This run uses the IHP SG13G2 PDK with a modified .lib file. The gates' delay, capacitance and power values were changed, so the results differ from those of the original IHP SG13G2. The other PDK files (.lef, .gds, wire RC) are unchanged.

### config.mk
export PLATFORM = ihp-sg13g2
export DESIGN_NAME = sa_request_gen_flat
export DESIGN_NICKNAME = d
export VERILOG_FILES = /design/src/rtl/sa_request_gen_if.sv /design/src/rtl/sa_request_gen.sv /design/src/flat_wrapper.sv
export SDC_FILE = /design/constraint.sdc
export NUM_CORES = 1
export LEC_CHECK = 0
export BUFFER_PORTS_ARGS = -buffer_cell sg13g2_buf_4
export CORE_MARGIN = 18
export CORE_UTILIZATION = 45
export DETAILED_ROUTE_END_ITERATION = 10
export LIB_FILES = /design/modified/sg13g2_stdcell_typ_1p20V_25C.lib
export MAX_ROUTING_LAYER = Metal4
export RECOVER_POWER = 100
export SLEW_MARGIN = 20
export SYNTH_ARGS = -nofsm -noshare
export SYNTH_HDL_FRONTEND = slang
export SYNTH_SLANG_ARGS = --single-unit
### constraint.sdc
create_clock -name clk -period 3 [get_ports clk]
set_input_delay 0.15 -clock clk [delete_from_list [all_inputs] [get_ports clk]]
set_output_delay 0.15 -clock clk [all_outputs]
set_load 0.02 [all_outputs]
### src/rtl/sa_request_gen_if.sv
// Request/grant, VC buffer and crossbar signals between one input port's
// requester and the switch allocator / VC buffers / crossbar around it.
interface sa_request_gen_if #(
  parameter int NUM_PORTS = 4,
  parameter int NUM_VCS   = 4
);
  localparam int PW = $clog2(NUM_PORTS);

  logic [NUM_VCS-1:0]          vc_valid;
  logic [NUM_VCS-1:0][PW-1:0]  vc_out_port;
  logic [NUM_PORTS-1:0]        port_grant;
  logic [NUM_PORTS-1:0]        credit_return;
  logic [NUM_PORTS-1:0]        port_request;
  logic [NUM_VCS-1:0]          vc_dequeue;
  logic                        xbar_valid;
  logic [PW-1:0]               xbar_out_port;
  logic                        protocol_error;

  modport master (
    input  vc_valid, vc_out_port, port_grant, credit_return,
    output port_request, vc_dequeue, xbar_valid, xbar_out_port, protocol_error
  );

  modport slave (
    output vc_valid, vc_out_port, port_grant, credit_return,
    input  port_request, vc_dequeue, xbar_valid, xbar_out_port, protocol_error
  );
endinterface

### src/rtl/sa_request_gen.sv
// Per-input-port switch-allocator requester: round-robin VC pick, one-hot
// output request, dequeue/crossbar pulse on grant, per-output credit tracking.
module sa_request_gen #(
  parameter int NUM_PORTS    = 4,
  parameter int NUM_VCS      = 4,
  parameter int CREDIT_DEPTH = 4
) (
  input  logic              clk,
  input  logic              reset,
  sa_request_gen_if.master  bus
);
  localparam int PW = $clog2(NUM_PORTS);
  localparam int CW = $clog2(CREDIT_DEPTH + 1);
  localparam int VW = $clog2(NUM_VCS);
  localparam logic [CW-1:0] CREDIT_MAX = CW'(CREDIT_DEPTH);

  typedef enum logic [1:0] {IDLE, REQ, DEQ} state_t;

  state_t          state;
  logic [VW-1:0]   rr;
  logic [VW-1:0]   sel_vc;
  logic [PW-1:0]   sel_port;
  logic [CW-1:0]   credit [NUM_PORTS];

  logic            cand_found;
  logic [VW-1:0]   cand_vc;
  logic [VW-1:0]   vi;
  logic            grant_accept;
  logic            grant_spurious;
  logic [NUM_PORTS-1:0] dec_vec;
  logic            credit_overflow;

  function automatic logic [NUM_PORTS-1:0] port_onehot(input logic [PW-1:0] p);
    port_onehot    = '0;
    port_onehot[p] = 1'b1;
  endfunction

  function automatic logic [NUM_VCS-1:0] vc_onehot(input logic [VW-1:0] v);
    vc_onehot    = '0;
    vc_onehot[v] = 1'b1;
  endfunction

  // First eligible VC searching upward from rr, wrapping.
  // NOTE: every combinational output gets a default before the loop so no latch is inferred.
  always_comb begin
    cand_found = 1'b0;
    cand_vc    = '0;
    vi         = '0;
    for (int i = 0; i < NUM_VCS; i++) begin
      vi = VW'((int'(rr) + i) % NUM_VCS);
      if (!cand_found && bus.vc_valid[vi] && credit[bus.vc_out_port[vi]] != '0) begin
        cand_found = 1'b1;
        cand_vc    = vi;
      end
    end
  end

  // In REQ the registered request is exactly onehot(sel_port), so a matching
  // grant identifies the port whose credit is consumed.
  assign grant_accept   = (state == REQ) && (bus.port_grant == bus.port_request);
  assign grant_spurious = (bus.port_grant != '0) &&
                          ((state != REQ) || (bus.port_grant != bus.port_request));
  assign dec_vec        = grant_accept ? bus.port_request : '0;

  always_comb begin
    credit_overflow = 1'b0;
    for (int p = 0; p < NUM_PORTS; p++) begin
      if (bus.credit_return[p] && !dec_vec[p] && credit[p] == CREDIT_MAX)
        credit_overflow = 1'b1;
    end
  end

  // NOTE: the credit counters are architectural state, so unlike a data RAM they must be reset.
  always_ff @(posedge clk or posedge reset) begin
    if (reset) begin
      for (int p = 0; p < NUM_PORTS; p++) credit[p] <= CREDIT_MAX;
    end else begin
      for (int p = 0; p < NUM_PORTS; p++) begin
        case ({dec_vec[p], bus.credit_return[p]})
          2'b10:   credit[p] <= credit[p] - CW'(1);
          2'b01:   if (credit[p] != CREDIT_MAX) credit[p] <= credit[p] + CW'(1);
          default: ;
        endcase
      end
    end
  end

  // NOTE: sequential state uses non-blocking assignments so every register samples pre-edge values.
  always_ff @(posedge clk or posedge reset) begin
    if (reset) begin
      state              <= IDLE;
      rr                 <= '0;
      sel_vc             <= '0;
      sel_port           <= '0;
      bus.port_request   <= '0;
      bus.vc_dequeue     <= '0;
      bus.xbar_valid     <= 1'b0;
      bus.xbar_out_port  <= '0;
      bus.protocol_error <= 1'b0;
    end else begin
      if (grant_spurious || credit_overflow) bus.protocol_error <= 1'b1;

      case (state)
        IDLE: begin
          if (cand_found) begin
            sel_vc           <= cand_vc;
            sel_port         <= bus.vc_out_port[cand_vc];
            bus.port_request <= port_onehot(bus.vc_out_port[cand_vc]);
            state            <= REQ;
          end
        end

        REQ: begin
          if (grant_accept) begin
            bus.port_request  <= '0;
            bus.vc_dequeue    <= vc_onehot(sel_vc);
            bus.xbar_valid    <= 1'b1;
            bus.xbar_out_port <= sel_port;
            rr                <= VW'((int'(sel_vc) + 1) % NUM_VCS);
            state             <= DEQ;
          end else if (!bus.vc_valid[sel_vc]) begin
            // Flit withdrawn: abandon without moving the pointer.
            bus.port_request <= '0;
            state            <= IDLE;
          end
        end

        DEQ: begin
          bus.vc_dequeue    <= '0;
          bus.xbar_valid    <= 1'b0;
          bus.xbar_out_port <= '0;
          state             <= IDLE;
        end

        default: state <= IDLE;
      endcase
    end
  end
endmodule

### src/flat_wrapper.sv
// flat-port wrapper written by rule: the top's interface ports become plain ports
module sa_request_gen_flat 
#(
  parameter int NUM_PORTS    = 4,
  parameter int NUM_VCS      = 4,
  parameter int CREDIT_DEPTH = 4
)
  (clk, reset, bus_vc_valid, bus_vc_out_port, bus_port_grant, bus_credit_return, bus_port_request, bus_vc_dequeue, bus_xbar_valid, bus_xbar_out_port, bus_protocol_error);
  sa_request_gen_if #(.NUM_PORTS(NUM_PORTS), .NUM_VCS(NUM_VCS)) bus_i ();
  input  logic clk;
  input  logic reset;
  input wire logic [$bits(bus_i.vc_valid)-1:0] bus_vc_valid;
  input wire logic [$bits(bus_i.vc_out_port)-1:0] bus_vc_out_port;
  input wire logic [$bits(bus_i.port_grant)-1:0] bus_port_grant;
  input wire logic [$bits(bus_i.credit_return)-1:0] bus_credit_return;
  output wire logic [$bits(bus_i.port_request)-1:0] bus_port_request;
  output wire logic [$bits(bus_i.vc_dequeue)-1:0] bus_vc_dequeue;
  output wire logic [$bits(bus_i.xbar_valid)-1:0] bus_xbar_valid;
  output wire logic [$bits(bus_i.xbar_out_port)-1:0] bus_xbar_out_port;
  output wire logic [$bits(bus_i.protocol_error)-1:0] bus_protocol_error;
  assign bus_i.vc_valid = bus_vc_valid;
  assign bus_i.vc_out_port = bus_vc_out_port;
  assign bus_i.port_grant = bus_port_grant;
  assign bus_i.credit_return = bus_credit_return;
  assign bus_port_request = bus_i.port_request;
  assign bus_vc_dequeue = bus_i.vc_dequeue;
  assign bus_xbar_valid = bus_i.xbar_valid;
  assign bus_xbar_out_port = bus_i.xbar_out_port;
  assign bus_protocol_error = bus_i.protocol_error;
  sa_request_gen #(.NUM_PORTS(NUM_PORTS), .NUM_VCS(NUM_VCS), .CREDIT_DEPTH(CREDIT_DEPTH)) u_core (.clk(clk), .reset(reset), .bus(bus_i));
endmodule
### ihp-sg13g2_excerpts/config.mk
# Some lines of ihp-sg13g2/config.mk
# A value set with ?= is a default, which the design's own settings replace.
export DONT_USE_CELLS += \
sg13g2_lgcp_1 \
sg13g2_sighold \
sg13g2_slgcp_1 \
sg13g2_dfrbp_2
export MIN_ROUTING_LAYER    ?= Metal2
export MAX_ROUTING_LAYER    ?= Metal5
### ihp-sg13g2_excerpts/tech.lef
# Some lines of ihp-sg13g2/lef/sg13g2_tech.lef
LAYER Metal1
  TYPE ROUTING ;
  DIRECTION HORIZONTAL ;
  PITCH 0.42 ;
  WIDTH 0.16 ;
END Metal1
LAYER Metal2
  TYPE ROUTING ;
  DIRECTION VERTICAL ;
  PITCH 0.48 ;
  WIDTH 0.20 ;
END Metal2
LAYER Metal3
  TYPE ROUTING ;
  DIRECTION HORIZONTAL ;
  PITCH 0.42 ;
  WIDTH 0.20 ;
END Metal3
LAYER Metal4
  TYPE ROUTING ;
  DIRECTION VERTICAL ;
  PITCH 0.48 ;
  WIDTH 0.20 ;
END Metal4
LAYER Metal5
  TYPE ROUTING ;
  DIRECTION HORIZONTAL ;
  PITCH 0.42 ;
  WIDTH 0.20 ;
END Metal5
# Some lines of ihp-sg13g2/lef/sg13g2_stdcell.lef
SITE CoreSite
  CLASS CORE ;
  SIZE 0.48 BY 3.78 ;
END CoreSite
### ihp-sg13g2_excerpts/setRC.tcl
# Some lines of ihp-sg13g2/setRC.tcl
# kohm/um and pF/um, for estimates until the routed wires are extracted.
set_layer_rc -layer Metal2 -resistance 2.53519E-03 -capacitance 1.69121E-04
set_layer_rc -layer Metal3 -resistance 1.54329E-03 -capacitance 1.82832E-04
set_layer_rc -layer Metal4 -resistance 6.31424E-04 -capacitance 1.66454E-04
set_layer_rc -layer Metal5 -resistance 6.84051E-04 -capacitance 8.57431E-05
set_wire_rc -signal -resistance 2.07259E-03 -capacitance 1.73072E-04
set_wire_rc -clock -resistance 2.48603E-03 -capacitance 1.44812E-04
### ihp-sg13g2_excerpts/modified/cells.lib
/* modified .lib: these are not the original PDK's values */
/* Excerpt of the modified library that the flow read. It holds, for a selection of cell families,
   the type with the most instances after synthesis of the first run. Some cells of the worst setup
   path after layout of the first run are included. Delay tables are given for some arcs of that
   path, cut to the rows and columns near its slews and loads. Of an arc's conditions, only those
   that set its delay on the path are kept. The other tables are samples, cut to their first index
   points. Everything else is left out. */
/* /design/modified/sg13g2_stdcell_typ_1p20V_25C.lib (modified) */
library (sg13g2_stdcell_typ_1p20V_25C) {
  delay_model : table_lookup;
  capacitive_load_unit (1,pf);
  leakage_power_unit : "1pW";
  time_unit : "1ns";
  voltage_unit : "1V";
  nom_voltage : 1.2;
  power_lut_template (POWER_7x7ds1) {
    variable_1 : input_transition_time;
    variable_2 : total_output_net_capacitance;
  }
  lu_table_template (TIMING_DELAY_7x7ds1) {
    variable_1 : input_net_transition;
    variable_2 : total_output_net_capacitance;
  }
  power_lut_template (passive_POWER_7x1ds1) {
    variable_1 : input_transition_time;
  }
  cell (sg13g2_a21oi_1) {
    area : 9.072;
    cell_leakage_power : 140.807;
    pin (Y) {
      direction : "output";
      function : "!((A1*A2)+B1)";
    }
    pin (A1) {
      direction : "input";
      capacitance : 0.00397837;
      rise_capacitance : 0.00394141;
      fall_capacitance : 0.00401533;
    }
    pin (A2) {
      direction : "input";
      capacitance : 0.00402533;
      rise_capacitance : 0.00408648;
      fall_capacitance : 0.00396417;
    }
    pin (B1) {
      direction : "input";
      capacitance : 0.00379934;
      rise_capacitance : 0.00389242;
      fall_capacitance : 0.00370628;
    }
  }
  cell (sg13g2_a22oi_1) {
    area : 10.8486;
    pin (Y) {
      direction : "output";
      function : "!((A1*A2)+(B1*B2))";
      timing () {
        related_pin : "B1";
        timing_sense : negative_unate;
        timing_type : combinational;
        when : "(A1 * !A2)";
        cell_rise (TIMING_DELAY_7x7ds1) {
          index_1 ("0.0186, 0.0966");
          index_2 ("0.001, 0.0234, 0.039");
          values ( \
            "0.0587226, 0.194964, 0.287871", \
            "0.0902214, 0.231984, 0.325178" \
          );
        }
      }
    }
    pin (A1) {
      direction : "input";
      capacitance : 0.00409677;
      rise_capacitance : 0.00406635;
      fall_capacitance : 0.00412718;
    }
    pin (A2) {
      direction : "input";
      capacitance : 0.00408631;
      rise_capacitance : 0.00415412;
      fall_capacitance : 0.00401852;
    }
    pin (B1) {
      direction : "input";
      capacitance : 0.00400999;
      rise_capacitance : 0.00419107;
      fall_capacitance : 0.00382892;
    }
    pin (B2) {
      direction : "input";
      capacitance : 0.00398031;
      rise_capacitance : 0.004064;
      fall_capacitance : 0.00389664;
    }
  }
  cell (sg13g2_and2_1) {
    area : 9.072;
    pin (X) {
      direction : "output";
      function : "(A*B)";
      timing () {
        related_pin : "A";
        timing_sense : positive_unate;
        timing_type : combinational;
        cell_rise (TIMING_DELAY_7x7ds1) {
          index_1 ("0.0186, 0.0966");
          index_2 ("0.001, 0.0234");
          values ( \
            "0.0769051, 0.156695", \
            "0.114245, 0.195164" \
          );
        }
      }
    }
    pin (A) {
      direction : "input";
      capacitance : 0.00305107;
      rise_capacitance : 0.00305324;
      fall_capacitance : 0.00304889;
    }
    pin (B) {
      direction : "input";
      capacitance : 0.00304334;
      rise_capacitance : 0.0031074;
      fall_capacitance : 0.00297929;
    }
  }
  cell (sg13g2_and3_1) {
    area : 12.7008;
    cell_leakage_power : 187.727;
    pin (X) {
      direction : "output";
      function : "(A*B*C)";
    }
    pin (A) {
      direction : "input";
      capacitance : 0.00304286;
      rise_capacitance : 0.00303432;
      fall_capacitance : 0.0030514;
    }
    pin (B) {
      direction : "input";
      capacitance : 0.00301729;
      rise_capacitance : 0.00306784;
      fall_capacitance : 0.00296675;
    }
    pin (C) {
      direction : "input";
      capacitance : 0.00302698;
      rise_capacitance : 0.00309193;
      fall_capacitance : 0.00296202;
    }
  }
  cell (sg13g2_buf_1) {
    area : 7.2576;
    cell_leakage_power : 174.301;
    pin (X) {
      direction : "output";
      function : "A";
      timing () {
        related_pin : "A";
        timing_sense : positive_unate;
        timing_type : combinational;
        cell_rise (TIMING_DELAY_7x7ds1) {
          index_1 ("0.174, 0.3294");
          index_2 ("0.0234, 0.039, 0.0648");
          values ( \
            "0.228844, 0.28722, 0.383614", \
            "0.271623, 0.329889, 0.425848" \
          );
        }
      }
    }
    pin (A) {
      direction : "input";
      capacitance : 0.00230866;
      rise_capacitance : 0.00233858;
      fall_capacitance : 0.00227873;
    }
  }
  cell (sg13g2_dfrbpq_1) {
    area : 48.9888;
    cell_leakage_power : 1215.03;
    pin (Q) {
      direction : "output";
      function : "IQ";
      timing () {
        related_pin : "CLK";
        timing_sense : non_unate;
        timing_type : rising_edge;
        cell_rise (TIMING_DELAY_7x7ds1) {
          index_1 ("0.0186, 0.0966");
          index_2 ("0.039, 0.0648");
          values ( \
            "0.341685, 0.434397", \
            "0.391043, 0.483293" \
          );
        }
      }
    }
    pin (CLK) {
      direction : "input";
      capacitance : 0.00290816;
      rise_capacitance : 0.00311782;
      fall_capacitance : 0.00266357;
      internal_power () {
        rise_power (passive_POWER_7x1ds1) {
          index_1 ("0.0186, 0.0966");
          values ( \
            "0.0144713, 0.0139653" \
          );
        }
      }
    }
    pin (D) {
      direction : "input";
      capacitance : 0.0014906;
      rise_capacitance : 0.00148001;
      fall_capacitance : 0.00150121;
    }
    pin (RESET_B) {
      direction : "input";
      capacitance : 0.00534099;
      rise_capacitance : 0.00535142;
      fall_capacitance : 0.0053323;
    }
    ff (IQ,IQN) {
      clear : "RESET_B'";
      clocked_on : "CLK";
      next_state : "D";
    }
  }
  cell (sg13g2_inv_1) {
    area : 5.4432;
    cell_leakage_power : 127.896;
    pin (Y) {
      direction : "output";
      function : "!(A)";
      timing () {
        related_pin : "A";
        timing_sense : negative_unate;
        timing_type : combinational;
        cell_rise (TIMING_DELAY_7x7ds1) {
          index_1 ("0.0186, 0.0966");
          index_2 ("0.001, 0.0234");
          values ( \
            "0.0211816, 0.0874438", \
            "0.0410284, 0.1312" \
          );
        }
      }
    }
    pin (A) {
      direction : "input";
      capacitance : 0.00335492;
      rise_capacitance : 0.00341546;
      fall_capacitance : 0.00329438;
    }
  }
  cell (sg13g2_mux2_1) {
    area : 18.144;
    cell_leakage_power : 416.313;
    pin (X) {
      direction : "output";
      function : "(!S*A0)+(S*A1)";
      internal_power () {
        related_pin : "S";
        rise_power (POWER_7x7ds1) {
          index_1 ("0.0186, 0.0966");
          index_2 ("0.001, 0.0234");
          values ( \
            "0.00998445, 0.0104031", \
            "0.00988397, 0.0102814" \
          );
        }
      }
    }
    pin (A0) {
      direction : "input";
      capacitance : 0.00314202;
      rise_capacitance : 0.00319;
      fall_capacitance : 0.00309403;
    }
    pin (A1) {
      direction : "input";
      capacitance : 0.00325961;
      rise_capacitance : 0.0033074;
      fall_capacitance : 0.00321182;
    }
    pin (S) {
      direction : "input";
      capacitance : 0.00570685;
      rise_capacitance : 0.00575915;
      fall_capacitance : 0.00565455;
    }
  }
  cell (sg13g2_mux4_1) {
    area : 38.1024;
    pin (X) {
      direction : "output";
      function : "(A0*(!S0*!S1))+(A1*(S0*!S1))+(A2*(!S0*S1))+(A3*(S0*S1))";
      timing () {
        related_pin : "S0";
        timing_sense : negative_unate;
        timing_type : combinational;
        when : "(A2 * !A3 * S1)";
        cell_fall (TIMING_DELAY_7x7ds1) {
          index_1 ("0.174, 0.3294");
          index_2 ("0.001, 0.0234");
          values ( \
            "0.223329, 0.292744", \
            "0.255289, 0.32454" \
          );
        }
      }
    }
    pin (A0) {
      direction : "input";
      capacitance : 0.00314411;
      rise_capacitance : 0.00319324;
      fall_capacitance : 0.00309498;
    }
    pin (A1) {
      direction : "input";
      capacitance : 0.00311851;
      rise_capacitance : 0.00316462;
      fall_capacitance : 0.0030724;
    }
    pin (A2) {
      direction : "input";
      capacitance : 0.00314259;
      rise_capacitance : 0.00318976;
      fall_capacitance : 0.00309541;
    }
    pin (A3) {
      direction : "input";
      capacitance : 0.00321238;
      rise_capacitance : 0.00325823;
      fall_capacitance : 0.00316651;
    }
    pin (S0) {
      direction : "input";
      capacitance : 0.00932112;
      rise_capacitance : 0.0111086;
      fall_capacitance : 0.0075336;
    }
    pin (S1) {
      direction : "input";
      capacitance : 0.0056704;
      rise_capacitance : 0.00573283;
      fall_capacitance : 0.00560796;
    }
  }
  cell (sg13g2_nand2_1) {
    area : 7.2576;
    cell_leakage_power : 130.805;
    pin (Y) {
      direction : "output";
      function : "!(A*B)";
    }
    pin (A) {
      direction : "input";
      capacitance : 0.00383829;
      rise_capacitance : 0.00389376;
      fall_capacitance : 0.00378281;
    }
    pin (B) {
      direction : "input";
      capacitance : 0.0039609;
      rise_capacitance : 0.00411772;
      fall_capacitance : 0.00380407;
    }
  }
  cell (sg13g2_nand4_1) {
    area : 10.8864;
    pin (Y) {
      direction : "output";
      function : "!(A*B*C*D)";
      timing () {
        related_pin : "D";
        timing_sense : negative_unate;
        timing_type : combinational;
        cell_fall (TIMING_DELAY_7x7ds1) {
          index_1 ("0.0186, 0.0966");
          index_2 ("0.001, 0.0234");
          values ( \
            "0.115309, 0.362637", \
            "0.151224, 0.403079" \
          );
        }
      }
    }
    pin (A) {
      direction : "input";
      capacitance : 0.00381847;
      rise_capacitance : 0.00386029;
      fall_capacitance : 0.00377664;
    }
    pin (B) {
      direction : "input";
      capacitance : 0.00400375;
      rise_capacitance : 0.00413228;
      fall_capacitance : 0.00387521;
    }
    pin (C) {
      direction : "input";
      capacitance : 0.00402866;
      rise_capacitance : 0.0041741;
      fall_capacitance : 0.00388323;
    }
    pin (D) {
      direction : "input";
      capacitance : 0.00398912;
      rise_capacitance : 0.00415129;
      fall_capacitance : 0.00382697;
    }
  }
  cell (sg13g2_nor2_1) {
    area : 7.2576;
    cell_leakage_power : 199.016;
    pin (Y) {
      direction : "output";
      function : "!(A+B)";
      timing () {
        related_pin : "A";
        timing_sense : negative_unate;
        timing_type : combinational;
        cell_rise (TIMING_DELAY_7x7ds1) {
          index_1 ("0.0186, 0.0966");
          index_2 ("0.001, 0.0234");
          values ( \
            "0.0612439, 0.252459", \
            "0.0957915, 0.297898" \
          );
        }
      }
    }
    pin (A) {
      direction : "input";
      capacitance : 0.00328393;
      rise_capacitance : 0.00325315;
      fall_capacitance : 0.00331471;
    }
    pin (B) {
      direction : "input";
      capacitance : 0.00315258;
      rise_capacitance : 0.00323219;
      fall_capacitance : 0.00307297;
    }
  }
  cell (sg13g2_o21ai_1) {
    area : 9.072;
    cell_leakage_power : 330.53;
    pin (Y) {
      direction : "output";
      function : "!((A1+A2)*B1)";
      timing () {
        related_pin : "A1";
        timing_sense : negative_unate;
        timing_type : combinational;
        cell_rise (TIMING_DELAY_7x7ds1) {
          index_1 ("0.0186, 0.0966");
          index_2 ("0.001, 0.0234, 0.039");
          values ( \
            "0.0614942, 0.205737, 0.304505", \
            "0.0877204, 0.235549, 0.334578" \
          );
        }
      }
      internal_power () {
        related_pin : "B1";
        rise_power (POWER_7x7ds1) {
          index_1 ("0.0186, 0.0966");
          index_2 ("0.001, 0.0234, 0.039");
          values ( \
            "0.00146722, 0.00191215, 0.00190555", \
            "0.00133435, 0.00170767, 0.00174143" \
          );
        }
      }
    }
    pin (A1) {
      direction : "input";
      capacitance : 0.00343898;
      rise_capacitance : 0.00353346;
      fall_capacitance : 0.0033445;
    }
    pin (A2) {
      direction : "input";
      capacitance : 0.00340741;
      rise_capacitance : 0.00359809;
      fall_capacitance : 0.00321673;
    }
    pin (B1) {
      direction : "input";
      capacitance : 0.00327382;
      rise_capacitance : 0.00336561;
      fall_capacitance : 0.00318203;
    }
  }
  cell (sg13g2_or2_1) {
    area : 9.072;
    pin (X) {
      direction : "output";
      function : "(A+B)";
      timing () {
        related_pin : "A";
        timing_sense : positive_unate;
        timing_type : combinational;
        cell_fall (TIMING_DELAY_7x7ds1) {
          index_1 ("0.0186, 0.0966");
          index_2 ("0.001, 0.0234, 0.039");
          values ( \
            "0.123329, 0.20931, 0.257227", \
            "0.162377, 0.249452, 0.297412" \
          );
        }
      }
    }
    pin (A) {
      direction : "input";
      capacitance : 0.00301187;
      rise_capacitance : 0.00300035;
      fall_capacitance : 0.00302339;
    }
    pin (B) {
      direction : "input";
      capacitance : 0.00280249;
      rise_capacitance : 0.00286573;
      fall_capacitance : 0.00273923;
    }
  }
  cell (sg13g2_or3_1) {
    area : 12.7008;
    cell_leakage_power : 178.008;
    pin (X) {
      direction : "output";
      function : "(A+B+C)";
    }
    pin (A) {
      direction : "input";
      capacitance : 0.00316496;
      rise_capacitance : 0.00317787;
      fall_capacitance : 0.00315207;
    }
    pin (B) {
      direction : "input";
      capacitance : 0.00308371;
      rise_capacitance : 0.00312854;
      fall_capacitance : 0.00303887;
    }
    pin (C) {
      direction : "input";
      capacitance : 0.00293176;
      rise_capacitance : 0.00304926;
      fall_capacitance : 0.00281427;
    }
  }
  cell (sg13g2_xor2_1) {
    area : 14.5152;
    cell_leakage_power : 458.346;
    pin (X) {
      direction : "output";
      function : "(A^B)";
      timing () {
        related_pin : "A";
        timing_sense : non_unate;
        timing_type : combinational;
        cell_rise (TIMING_DELAY_7x7ds1) {
          index_1 ("0.0186, 0.0966");
          index_2 ("0.001, 0.0234, 0.039");
          values ( \
            "0.0487427, 0.158254, 0.233257", \
            "0.0724919, 0.185727, 0.260974" \
          );
        }
      }
    }
    pin (A) {
      direction : "input";
      capacitance : 0.00700923;
      rise_capacitance : 0.00709265;
      fall_capacitance : 0.00692579;
    }
    pin (B) {
      direction : "input";
      capacitance : 0.00626544;
      rise_capacitance : 0.00636446;
      fall_capacitance : 0.00616643;
    }
  }
}
# results with the modified .lib
## Cells and area after synthesis of the first run, for the excerpt's cell types

Cells by type:

| cell | count | area of all instances (sq um) |
|---|---|---|
| o21ai_1 | 34 | 308.4 |
| dfrbpq_1 | 32 | 1567.6 |
| nand2_1 | 20 | 145.2 |
| mux2_1 | 18 | 326.6 |
| a21oi_1 | 13 | 117.9 |
| inv_1 | 13 | 70.8 |
| nor2_1 | 12 | 87.1 |
| xor2_1 | 7 | 101.6 |
| and3_1 | 6 | 76.2 |
| mux4_1 | 5 | 190.5 |
| or3_1 | 4 | 50.8 |
| a22oi_1 | 4 | 43.4 |
| and2_1 | 4 | 36.3 |
| or2_1 | 4 | 36.3 |
| buf_1 | 4 | 29.0 |
| nand4_1 | 3 | 32.7 |
| other types (22) | 85 | 1075.9 |
| all cells | 268 | 4296.3 |

## Cell delays on the worst setup path of the routed design of the first run

Extracted parasitics: loads include the wires, and delays are computed at the effective capacitance, not at the whole load.

| launch | value |
|---|---|
| path kind | register to register |
| clock arrival at the launching flip-flop | 0.3158 ns |

Arc by arc:

| cell | arc | transitions | input wire delay (ns) | slew at the input (ns) | load capacitance (pF) | arc delay (ns) | output arrival (ns) |
|---|---|---|---|---|---|---|---|
| dfrbpq_1 | CLK -> Q | rise -> rise | 0.0000 | 0.0536 | 0.0478 | 0.3948 | 0.7106 |
| buf_1 | A -> X | rise -> rise | 0.0006 | 0.2559 | 0.0473 | 0.3402 | 1.0515 |
| mux2_1 | S -> X | rise -> rise | 0.0005 | 0.2650 | 0.0106 | 0.1618 | 1.2138 |
| mux2_1 | A0 -> X | rise -> rise | 0.0001 | 0.0509 | 0.0110 | 0.1059 | 1.3198 |
| and2_1 | A -> X | rise -> rise | 0.0002 | 0.0515 | 0.0116 | 0.1307 | 1.4506 |
| nand4_1 | D -> Y | rise -> fall | 0.0001 | 0.0687 | 0.0039 | 0.1710 | 1.6217 |
| o21ai_1 | B1 -> Y | fall -> rise | 0.0000 | 0.1449 | 0.0237 | 0.1570 | 1.7788 |
| o21ai_1 | A1 -> Y | rise -> fall | 0.0002 | 0.2381 | 0.0062 | 0.1182 | 1.8971 |
| a22oi_1 | B1 -> Y | fall -> rise | 0.0001 | 0.0725 | 0.0315 | 0.2688 | 2.1660 |
| mux4_1 | S0 -> X | rise -> fall | 0.0003 | 0.2991 | 0.0190 | 0.3044 | 2.4706 |
| or2_1 | A -> X | fall -> fall | 0.0002 | 0.0809 | 0.0082 | 0.1826 | 2.6534 |
| o21ai_1 | A1 -> Y | fall -> rise | 0.0001 | 0.0579 | 0.0031 | 0.0882 | 2.7416 |

| at the end point | value |
|---|---|
| arrival time | 2.7417 ns |
| data required time | 3.1502 ns |
| slack | 0.4086 ns |

# results with the modified .lib
==> results of run 1 <==
[sequential cells by signal, summed over array words and instances, names as in the netlist]
signal / flops
u_core.bus.protocol_error: 1
u_core.bus.port_request: 4
u_core.state: 2
u_core.sel_vc: 2
u_core.sel_port: 2
u_core.rr: 2
u_core.credit: 12
u_core.bus.xbar_valid: 1
u_core.bus.vc_dequeue: 4
u_core.bus.xbar_out_port: 2
[routing by layer]
metal / global-route usage / vias up
Metal5: - / -
Metal4: 0 / 0
Metal3: 0.0995 / 35
Metal2: 0.174 / 909
Metal1: - / 1074
[cell type report]
class                           count  area (um^2)
Sequential cell                    32         1570
Multi-Input combinational cell    211         2450
Inverter                           14         88.9
Fill cell                         546         4470
Clock buffer                        9          131
Timing Repair Buffer               47          495
[power groups by stage]
stage	clock (mW)	sequential [mW]	combinational [mW]
2_1_floorplan	0	1.21	0.981
3_3_place_gp	0	1.25	1.11
3_5_place_dp	0	1.25	1.11
4_1_cts	0.212	1.24	1.12
5_1_grt	0.235	1.26	1.20
6_report	0.209	1.24	1.10
[cell usage after synthesis (4+ instances only)]
master and instances:
a21oi_1 13, a22oi_1 4, and2_1 4, and3_1 6, buf_1 4, dfrbpq_1 32, inv_1 13, mux2_1 18
mux2_2 8, mux4_1 5, nand2_1 20, nand2b_1 13, nand3_1 16, nor2_1 12, nor2b_1 4, nor3_1 9
o21ai_1 34, or2_1 4, or3_1 4, xnor2_1 6, xor2_1 7
[path summary, 6_finish.rpt]
kind	to	depth (start not counted)
max in group asynchronous	u_core.bus.xbar_out_port[0]	4
min in group asynchronous	u_core.credit[9]	2
hold reg to reg	u_core.bus.xbar_valid	2
setup / recovery	u_core.bus.port_request[0]	11
hold / removal	u_core.credit[1]	4
setup reg to reg	u_core.bus.port_request[0]	11
[critical path: stages, from the launching register on]
cell and delay (ns):
dfrbpq_1 0.39, buf_1 0.34, mux2_1 0.16, mux2_1 0.11, and2_1 0.13, nand4_1 0.17, o21ai_1 0.16, o21ai_1 0.12
a22oi_1 0.27, mux4_1 0.30, or2_1 0.18, o21ai_1 0.09
[metrics by stage]
stage	setup slack, ns	power [mW]	util	std cells
finish	0.409	2.54	0.514	313
global route	0.251	2.69	0.514	313
CTS	0.445	2.57	0.524	313
detailed placement	0.482	2.37	0.509	304
global placement	0.573	2.36	0.509	304
floorplan	0.886	2.19	-	268
[logic make-up (layout without fill, tap and decap cells)]
family | count (synthesis) | after routing | share of synthesized area
xor+xnor | 13 | 13 | 0.0439
buf+inv | 25 | 70 | 0.0646
compound gates | 57 | 57 | 0.128
flops | 32 | 32 | 0.365
simple gates | 110 | 110 | 0.241
mux | 31 | 31 | 0.158
==> results.py, run 1 <==
metrics = {
    "run_status": {
        "outcome": "completed",
    },
    "place": {
        "postPlaceCellArea_um2": 4690,
        "hpwlAfterDp_um": 6580,
        "gp_congestion": 0.560,
        "port_buffers": 33,
    },
    "drt": {
        "vias": 2018,
        "dr_wl_metal4_um": 154,
        "wire_per_inst_um": 26.1,
        "metal2_length_um": 4600,
        "route.top_layer_used": "Metal4",
        "drtAntennaViolNets": 0,
        "first_pass_iters": 4,
        "wl_metal3_um": 3410,
        "first_iter_violations": 129,
        "routed_via_density": 6.45,
        "drt-total-wl_um": 8160,
        "drc": 0,
    },
    "sta": {
        "skew_ns": 0.0145,
        "worst_pin_slew_ns": 0.492,
        "drv_fanout": 0,
        "maxSlewHeadroom": 0.804,
        "final_hold_viol_count": 0,
        "hold_slack_ns": 0.139,
        "setup_viol": 0,
        "fin_setup_tns_ns": 0,
        "fmax_mhz": 386,
        "drv_slew": 0,
        "rsz0062_at_grt": "false",
        "period_minus_slack_ns": 2.59,
        "fin_crit_sh": 0.864,
    },
    "clock_tree": {
        "cts_made_buffers": 9,
        "cts_root_buffer": "buf_4",
        "cts_tree": "done",
        "htreeDepth": 3,
        "cts_hold_buf": 0,
        "path_clk_slew_ns": 0.06,
        "clockBufferDepth": 2,
        "post-cts-setup-buffers": 0,
        "clock_latency_ns": 0.32,
        "cts-resized-gates": 0,
        "clkSinkCount": 32,
    },
    "power": {
        "ir_drop_mv": 3.69,
        "switching_share": 0.322,
        "p_switching_uw": 819,
        "p_int_mw": 1.72,
        "seqPwrFrac": 0.487,
        "pwr_density_cell_nw_per_um2": 537,
        "p_leak_nw": 455,
        "comb_power_share": 0.431,
        "clkPwrFrac": 0.082,
    },
    "die": {
        "row_count": 25,
        "die_w_um": 134,
        "initial_utilization": 0.467,
        "design.core.area_um2": 9210,
        "io_pins": 34,
        "die_y_um": 134,
        "taps": 0,
        "dieArea_um2": 17900,
    },
    "min_path": {
        "min_path_type": "input port to flip-flop",
        "min_from": "bus_credit_return[3]",
    },
    "yosys": {
        "syn-num-nets": 290,
        "yosysTopAreaCell": "dfrbpq_1",
        "synth_area_leaders": "dfrbpq_1 36%, mux2_1 7.6%, o21ai_1 7.2%",
        "yosys_warnings": 1,
        "syn_inst": 268,
        "synth_seq_cells": 32,
        "synth_ff_type": "dfrbpq_1",
        "synth_seq_area_share": 0.365,
        "yosys.area.top_type_share": 0.365,
        "synth_area_um2": 4300,
        "syn_avg_cell_area_um2": 16.0,
        "yosys.cell_types.count": 38,
    },
    "critical_path": {
        "crit_start": "u_core.rr[1]",
        "reg2reg_setup_slack_ns": 0.41,
        "path_class": "flip-flop to flip-flop",
        "end_kind": "flip-flop",
        "cp-start-kind": "flip-flop",
        "reg2reg_from": "u_core.rr[1]",
        "crit_path_max_fanout": 8,
        "required_ns": 3.15,
        "cp.arrival_ns": 2.74,
    },
    "grt": {
        "grt_max_degree": 9,
        "grt_pass1_wl_um": 13100,
        "grt_use_total": 0.0920,
        "antenna_found_initial": 0,
        "grt-ovfl-total": 0,
        "grt_pass1_vias": 2025,
    },
    "final_layout": {
        "n_antenna_cell": 0,
        "layout_common_cells": "34 x o21ai_1, 32 x dfrbpq_1, 29 x buf_4",
        "layout_commonest_cell": "o21ai_1",
        "final_area_um2": 4730,
        "finalNetCount": 337,
        "syn_to_final_growth_pct": 10.2,
        "layout-drive-gt1-share": 0.157,
    },
    "flow_run": {
        "drv_cap": 0,
    },
}
(Power assumes the default switching activity.)
==> inputs of run 2 (changes only) <==
--- a/config.mk
+++ b/config.mk
@@ -7,10 +7,11 @@
 export LEC_CHECK = 0
 export BUFFER_PORTS_ARGS = -buffer_cell sg13g2_buf_4
 export CORE_MARGIN = 18
-export CORE_UTILIZATION = 45
+export CORE_UTILIZATION = 55
 export DETAILED_ROUTE_END_ITERATION = 10
 export LIB_FILES = /design/modified/sg13g2_stdcell_typ_1p20V_25C.lib
 export MAX_ROUTING_LAYER = Metal4
+export PLACE_DENSITY = 0.77
 export RECOVER_POWER = 100
 export SLEW_MARGIN = 20
 export SYNTH_ARGS = -nofsm -noshare
# results with the modified .lib
==> results.py, run 2 (same netlist as run 1, synthesis figures left out) <==
metrics = {
    "clock_tree": {
        "cts_tree": "done",
        "clock_latency_ns": 0.31,
        "post-cts-setup-buffers": 0,
        "htreeDepth": 3,
        "clockBufferDepth": 2,
        "path_clk_slew_ns": 0.05,
        "cts_made_buffers": 9,
        "cts_root_buffer": "buf_4",
        "cts-resized-gates": 0,
        "clkSinkCount": 32,
        "cts_hold_buf": 0,
    },
    "sta": {
        "hold_slack_ns": 0.142,
        "maxSlewHeadroom": 0.834,
        "fin_crit_sh": 0.909,
        "skew_ns": 0.00690,
        "rsz0062_at_grt": "false",
        "drv_slew": 0,
        "setup_viol": 0,
        "period_minus_slack_ns": 2.73,
        "drv_fanout": 0,
        "worst_pin_slew_ns": 0.417,
        "fmax_mhz": 367,
        "fin_setup_tns_ns": 0,
        "final_hold_viol_count": 0,
    },
    "die": {
        "die_w_um": 124,
        "io_pins": 34,
        "taps": 0,
        "initial_utilization": 0.563,
        "dieArea_um2": 15500,
        "design.core.area_um2": 7640,
        "row_count": 23,
        "die_y_um": 124,
    },
    "run_status": {
        "outcome": "completed",
    },
    "place": {
        "port_buffers": 33,
        "hpwlAfterDp_um": 6370,
        "gp_congestion": 0.575,
    },
    "critical_path": {
        "required_ns": 3.15,
        "path_class": "flip-flop to flip-flop",
        "crit_path_max_fanout": 8,
        "end_kind": "flip-flop",
        "reg2reg_setup_slack_ns": 0.27,
        "cp.arrival_ns": 2.88,
        "reg2regPathDepth": 11,
        "cp-start-kind": "flip-flop",
    },
    "power": {
        "pwr_density_cell_nw_per_um2": 537,
        "p_leak_nw": 318,
        "ir_drop_mv": 8.65,
    },
    "drt": {
        "wl_metal3_um": 3280,
        "drc": 0,
        "route.top_layer_used": "Metal4",
        "dr_wl_metal4_um": 296,
        "drt-total-wl_um": 7850,
        "vias": 2053,
        "routed_via_density": 6.56,
        "first_pass_iters": 4,
        "wire_per_inst_um": 25.1,
        "first_iter_violations": 122,
        "drtAntennaViolNets": 0,
        "metal2_length_um": 4270,
    },
    "grt": {
        "grt-ovfl-total": 0,
        "grt_use_total": 0.101,
        "grt_pass1_vias": 2018,
        "grt_pass1_wl_um": 12600,
        "antenna_found_initial": 0,
        "grt_max_degree": 9,
    },
    "final_layout": {
        "n_antenna_cell": 0,
        "largest_reg_flops": 12,
        "layout-drive-gt1-share": 0.150,
        "largestRegisters": "u_core.credit: 12 flops, u_core.bus.port_request: 4 flops, u_core.bus.vc_dequeue: 4 flops",
        "largest-register": "u_core.credit",
        "syn_to_final_growth_pct": 10.1,
        "finalNetCount": 337,
        "layout_common_cells": "34 x o21ai_1, 32 x dfrbpq_1, 29 x buf_4",
        "final_util": 0.619,
        "layout_commonest_cell": "o21ai_1",
    },
    "min_path": {
        "worstHoldPathCells": 4,
        "min_path_type": "input port to flip-flop",
    },
    "flow_run": {
        "drv_cap": 0,
    },
}
==> run 2: cell types whose count changed in the layout (fill, tap and decap cells not counted) <==
cell    before  now
buf_1       25   26
mux2_2       8    7
buf_2        1    0
mux2_1      18   19
==> run 2: path summary, 6_finish.rpt <==
kind                                                   end             startpoint
worst max-delay path            u_core.bus.port_request[0]           u_core.rr[1]
worst min-delay path                      u_core.credit[1]   bus_credit_return[3]
worst max register to register  u_core.bus.port_request[0]           u_core.rr[1]
worst min register to register       u_core.bus.xbar_valid  u_core.bus.xbar_valid
max in group asynchronous                 u_core.credit[2]                  reset
min in group asynchronous                 u_core.credit[7]                  reset
==> run 2: worst max-delay path: stages (launching register included) <==
cell,delay (ns)
dfrbpq_1,0.37
buf_1,0.35
mux2_2,0.23
and3_1,0.11
o21ai_1,0.17
nand4_1,0.19
o21ai_1,0.16
o21ai_1,0.11
a22oi_1,0.29
mux4_1,0.30
or2_1,0.18
o21ai_1,0.08
==> run 2: final cells by class <==
type,instances,area [um^2]
sequential,32,1570
timing repair buffer,47,494
fill,421,2910
multi-input combinational,211,2450
clock buffer,9,131
inverter,14,88.9
==> run 2: stage by stage <==
| step | total power [mW] | std cells | area [um^2] | setup slack [ns] |
|---|---|---|---|---|
| floorplan | 2.19 | 268 | 4300 | 0.886 |
| global placement | 2.35 | 304 | 4690 | 0.527 |
| detailed placement | 2.36 | 304 | 4690 | 0.441 |
| CTS | 2.57 | 313 | 4820 | 0.403 |
| global route | 2.68 | 313 | 4730 | 0.104 |
| finish | 2.54 | 313 | 4730 | 0.273 |
==> run 2: metal layers <==
metal / GRT usage / vias to the layer above
Metal5: - / -
Metal4: 0 / 0
Metal3: 0.108 / 39
Metal2: 0.195 / 938
Metal1: - / 1076
==> run 2: power breakdown <==
group          internal (mW)  switching (mW)
combinational          0.540           0.563
clock                  0.100           0.103
sequential              1.08           0.155
==> inputs of run 3 (changes only) <==
--- a/config.mk
+++ b/config.mk
@@ -5,6 +5,7 @@
 export SDC_FILE = /design/constraint.sdc
 export NUM_CORES = 1
 export LEC_CHECK = 0
+export ABC_AREA = 1
 export BUFFER_PORTS_ARGS = -buffer_cell sg13g2_buf_4
 export CORE_MARGIN = 18
 export CORE_UTILIZATION = 55
# results with the modified .lib
==> results.py, run 3 <==
metrics = {
    "run_status": {
        "outcome": "completed",
    },
    "yosys": {
        "yosys.cell_types.count": 26,
        "synth_ff_type": "dfrbpq_1",
        "synth_seq_area_share": 0.363,
        "syn_avg_cell_area_um2": 12.0,
        "yosys.cell_count.top_type": "o21ai_1",
        "synth_area_leaders": "dfrbpq_1 36%, o21ai_1 16%, nand2_1 10%",
        "syn_inst": 360,
        "synthTopCellsByCount": "77 x o21ai_1, 72 x inv_1, 61 x nand2_1",
        "synth_seq_cells": 32,
        "synth_area_um2": 4320,
        "syn-num-nets": 382,
        "yosysTopAreaCell": "dfrbpq_1",
        "yosys_warnings": 1,
        "yosys.area.top_type_share": 0.363,
    },
    "clock_tree": {
        "clkSinkCount": 32,
        "htreeDepth": 3,
        "clockBufferDepth": 2,
        "cts_made_buffers": 9,
        "cts_tree": "done",
        "clock_latency_ns": 0.31,
        "path_clk_slew_ns": 0.05,
        "cts_root_buffer": "buf_4",
    },
    "critical_path": {
        "cp.arrival_ns": 2.92,
        "required_ns": 3.13,
        "cp-start-kind": "flip-flop",
        "path_class": "flip-flop to flip-flop",
        "crit_path_max_fanout": 8,
        "end_kind": "flip-flop",
    },
    "final_layout": {
        "largest_reg_flops": 12,
        "layout_commonest_cell": "o21ai_1",
        "largestRegisters": "u_core.credit: 12 flops, u_core.bus.port_request: 4 flops, u_core.bus.vc_dequeue: 4 flops",
        "layout_common_cells": "77 x o21ai_1, 72 x inv_1, 61 x nand2_1",
        "final_area_um2": 4880,
        "n_antenna_cell": 0,
        "fillers": 448,
        "finalNetCount": 438,
        "syn_to_final_growth_pct": 13.0,
        "layout-drive-gt1-share": 0.0918,
        "largest-register": "u_core.credit",
    },
    "grt": {
        "grt_max_degree": 9,
        "grt_pass1_vias": 2355,
        "grt_pass1_wl_um": 13700,
        "grt-ovfl-total": 0,
        "antenna_found_initial": 0,
        "grt_use_total": 0.107,
    },
    "drt": {
        "routed_via_density": 5.80,
        "first_pass_iters": 4,
        "drt-total-wl_um": 8220,
        "wire_per_inst_um": 19.9,
        "drtAntennaViolNets": 0,
        "route.top_layer_used": "Metal4",
        "metal2_length_um": 4460,
        "dr_wl_metal4_um": 266,
        "first_iter_violations": 149,
        "vias": 2400,
        "wl_metal3_um": 3500,
        "drc": 0,
    },
    "sta": {
        "drv_fanout": 0,
        "rsz0062_at_grt": "false",
        "final_hold_viol_count": 0,
        "maxSlewHeadroom": 0.837,
        "worst_pin_slew_ns": 0.410,
        "skew_ns": 0.00508,
        "fin_crit_sh": 0.930,
        "drv_slew": 0,
        "setup_viol": 0,
        "fin_setup_tns_ns": 0,
        "period_minus_slack_ns": 2.79,
        "fin_ws_ns": 0.210,
        "fmax_mhz": 358,
        "hold_slack_ns": 0.184,
    },
    "power": {
        "total_power_mw": 2.83,
        "p_leak_nw": 308,
        "ir_drop_mv": 4.21,
        "pwr_density_cell_nw_per_um2": 581,
    },
    "place": {
        "gp_congestion": 0.567,
        "postPlaceCellArea_um2": 4800,
        "port_buffers": 33,
        "dp_worst_setup_slack_ns": 0.200,
        "hpwlAfterDp_um": 6760,
    },
    "die": {
        "design.core.area_um2": 7680,
        "die_w_um": 125,
        "io_pins": 34,
        "initial_utilization": 0.562,
        "dieArea_um2": 15500,
        "row_count": 23,
        "taps": 0,
        "die_y_um": 125,
    },
    "flow_run": {
        "drv_cap": 0,
    },
    "min_path": {
        "min_path_type": "input port to flip-flop",
    },
}
run 3: changes by cell type after synthesis, moves of 10 or more:
cell	previous run	this run
inv_1	13	72
o21ai_1	34	77
nand2_1	20	61
mux2_1	18	0
a21oi_1	13	30
nand3_1	16	6
run 3: worst max-delay path, cell delays in order, from the launching register on:
cell and delay (ns):
dfrbpq_1 0.34, buf_2 0.23, buf_2 0.19, nand2_1 0.09
o21ai_1 0.07, nand2_1 0.10, o21ai_1 0.07, o21ai_1 0.06
o21ai_1 0.16, inv_1 0.06, nor2_1 0.19, inv_1 0.09
o21ai_1 0.07, nor2_2 0.15, inv_1 0.12, a21oi_1 0.10
o21ai_1 0.18, nand3_1 0.21, o21ai_1 0.14
run 3: area by class of cell:
type | count | area, um^2 | share of cell area
inverters | 74 | 406 | 0.0833
multi-input cells | 248 | 2250 | 0.460
flip-flops and latches | 32 | 1570 | 0.321
clock buffers | 9 | 131 | 0.0268
repair buffers | 51 | 528 | 0.108
run 3: metrics by stage:
step                       util  cells
after global placement    0.625    401
after global routing      0.635    414
after detailed placement  0.625    401
final                     0.635    414
after floorplan               -    360
after CTS                 0.642    410
run 3: kinds of logic (layout without fill, tap and decap cells):
kind of cell | after synthesis | in the layout | synth area share
compound gates | 111 | 111 | 0.237
xor+xnor | 19 | 19 | 0.0639
buf+inv | 80 | 134 | 0.118
flops | 32 | 32 | 0.363
simple gates | 118 | 118 | 0.218
run 3: worst paths after layout:
check / slack [ns] / to / start / depth (start not counted)
worst min-delay path: 0.18 / u_core.credit[7] / bus_credit_return[1] / 4
max in group asynchronous: 1.85 / u_core.credit[3] / reset / 4
worst max register to register: 0.21 / u_core.bus.port_request[2] / u_core.rr[0] / 18
min in group asynchronous: 0.45 / u_core.bus.port_request[2] / reset / 2
worst min register to register: 0.35 / u_core.credit[8] / u_core.credit[8] / 1
worst max-delay path: 0.21 / u_core.bus.port_request[2] / u_core.rr[0] / 18
run 3: routing by layer:
metal,vias to the layer above,GRT usage
Metal1,1289,-
Metal2,1049,0.198
Metal3,62,0.118
Metal4,0,0.00121
Metal5,-,-
run 3: power breakdown:
part           total (mW)  internal, mW  switching [mW]
clock network       0.193         0.100          0.0926
logic                1.43         0.480           0.946
registers            1.21          1.11           0.105
total                2.83          1.69            1.14
run 3: repair_timing:
| item | in CTS | in global routing |
|---|---|---|
| setup buffers | 0 | 4 |
| hold buffers | 0 | 0 |
| resized for setup | 0 | 4 |
| endpoints found under the setup margin | 0 | 5 |
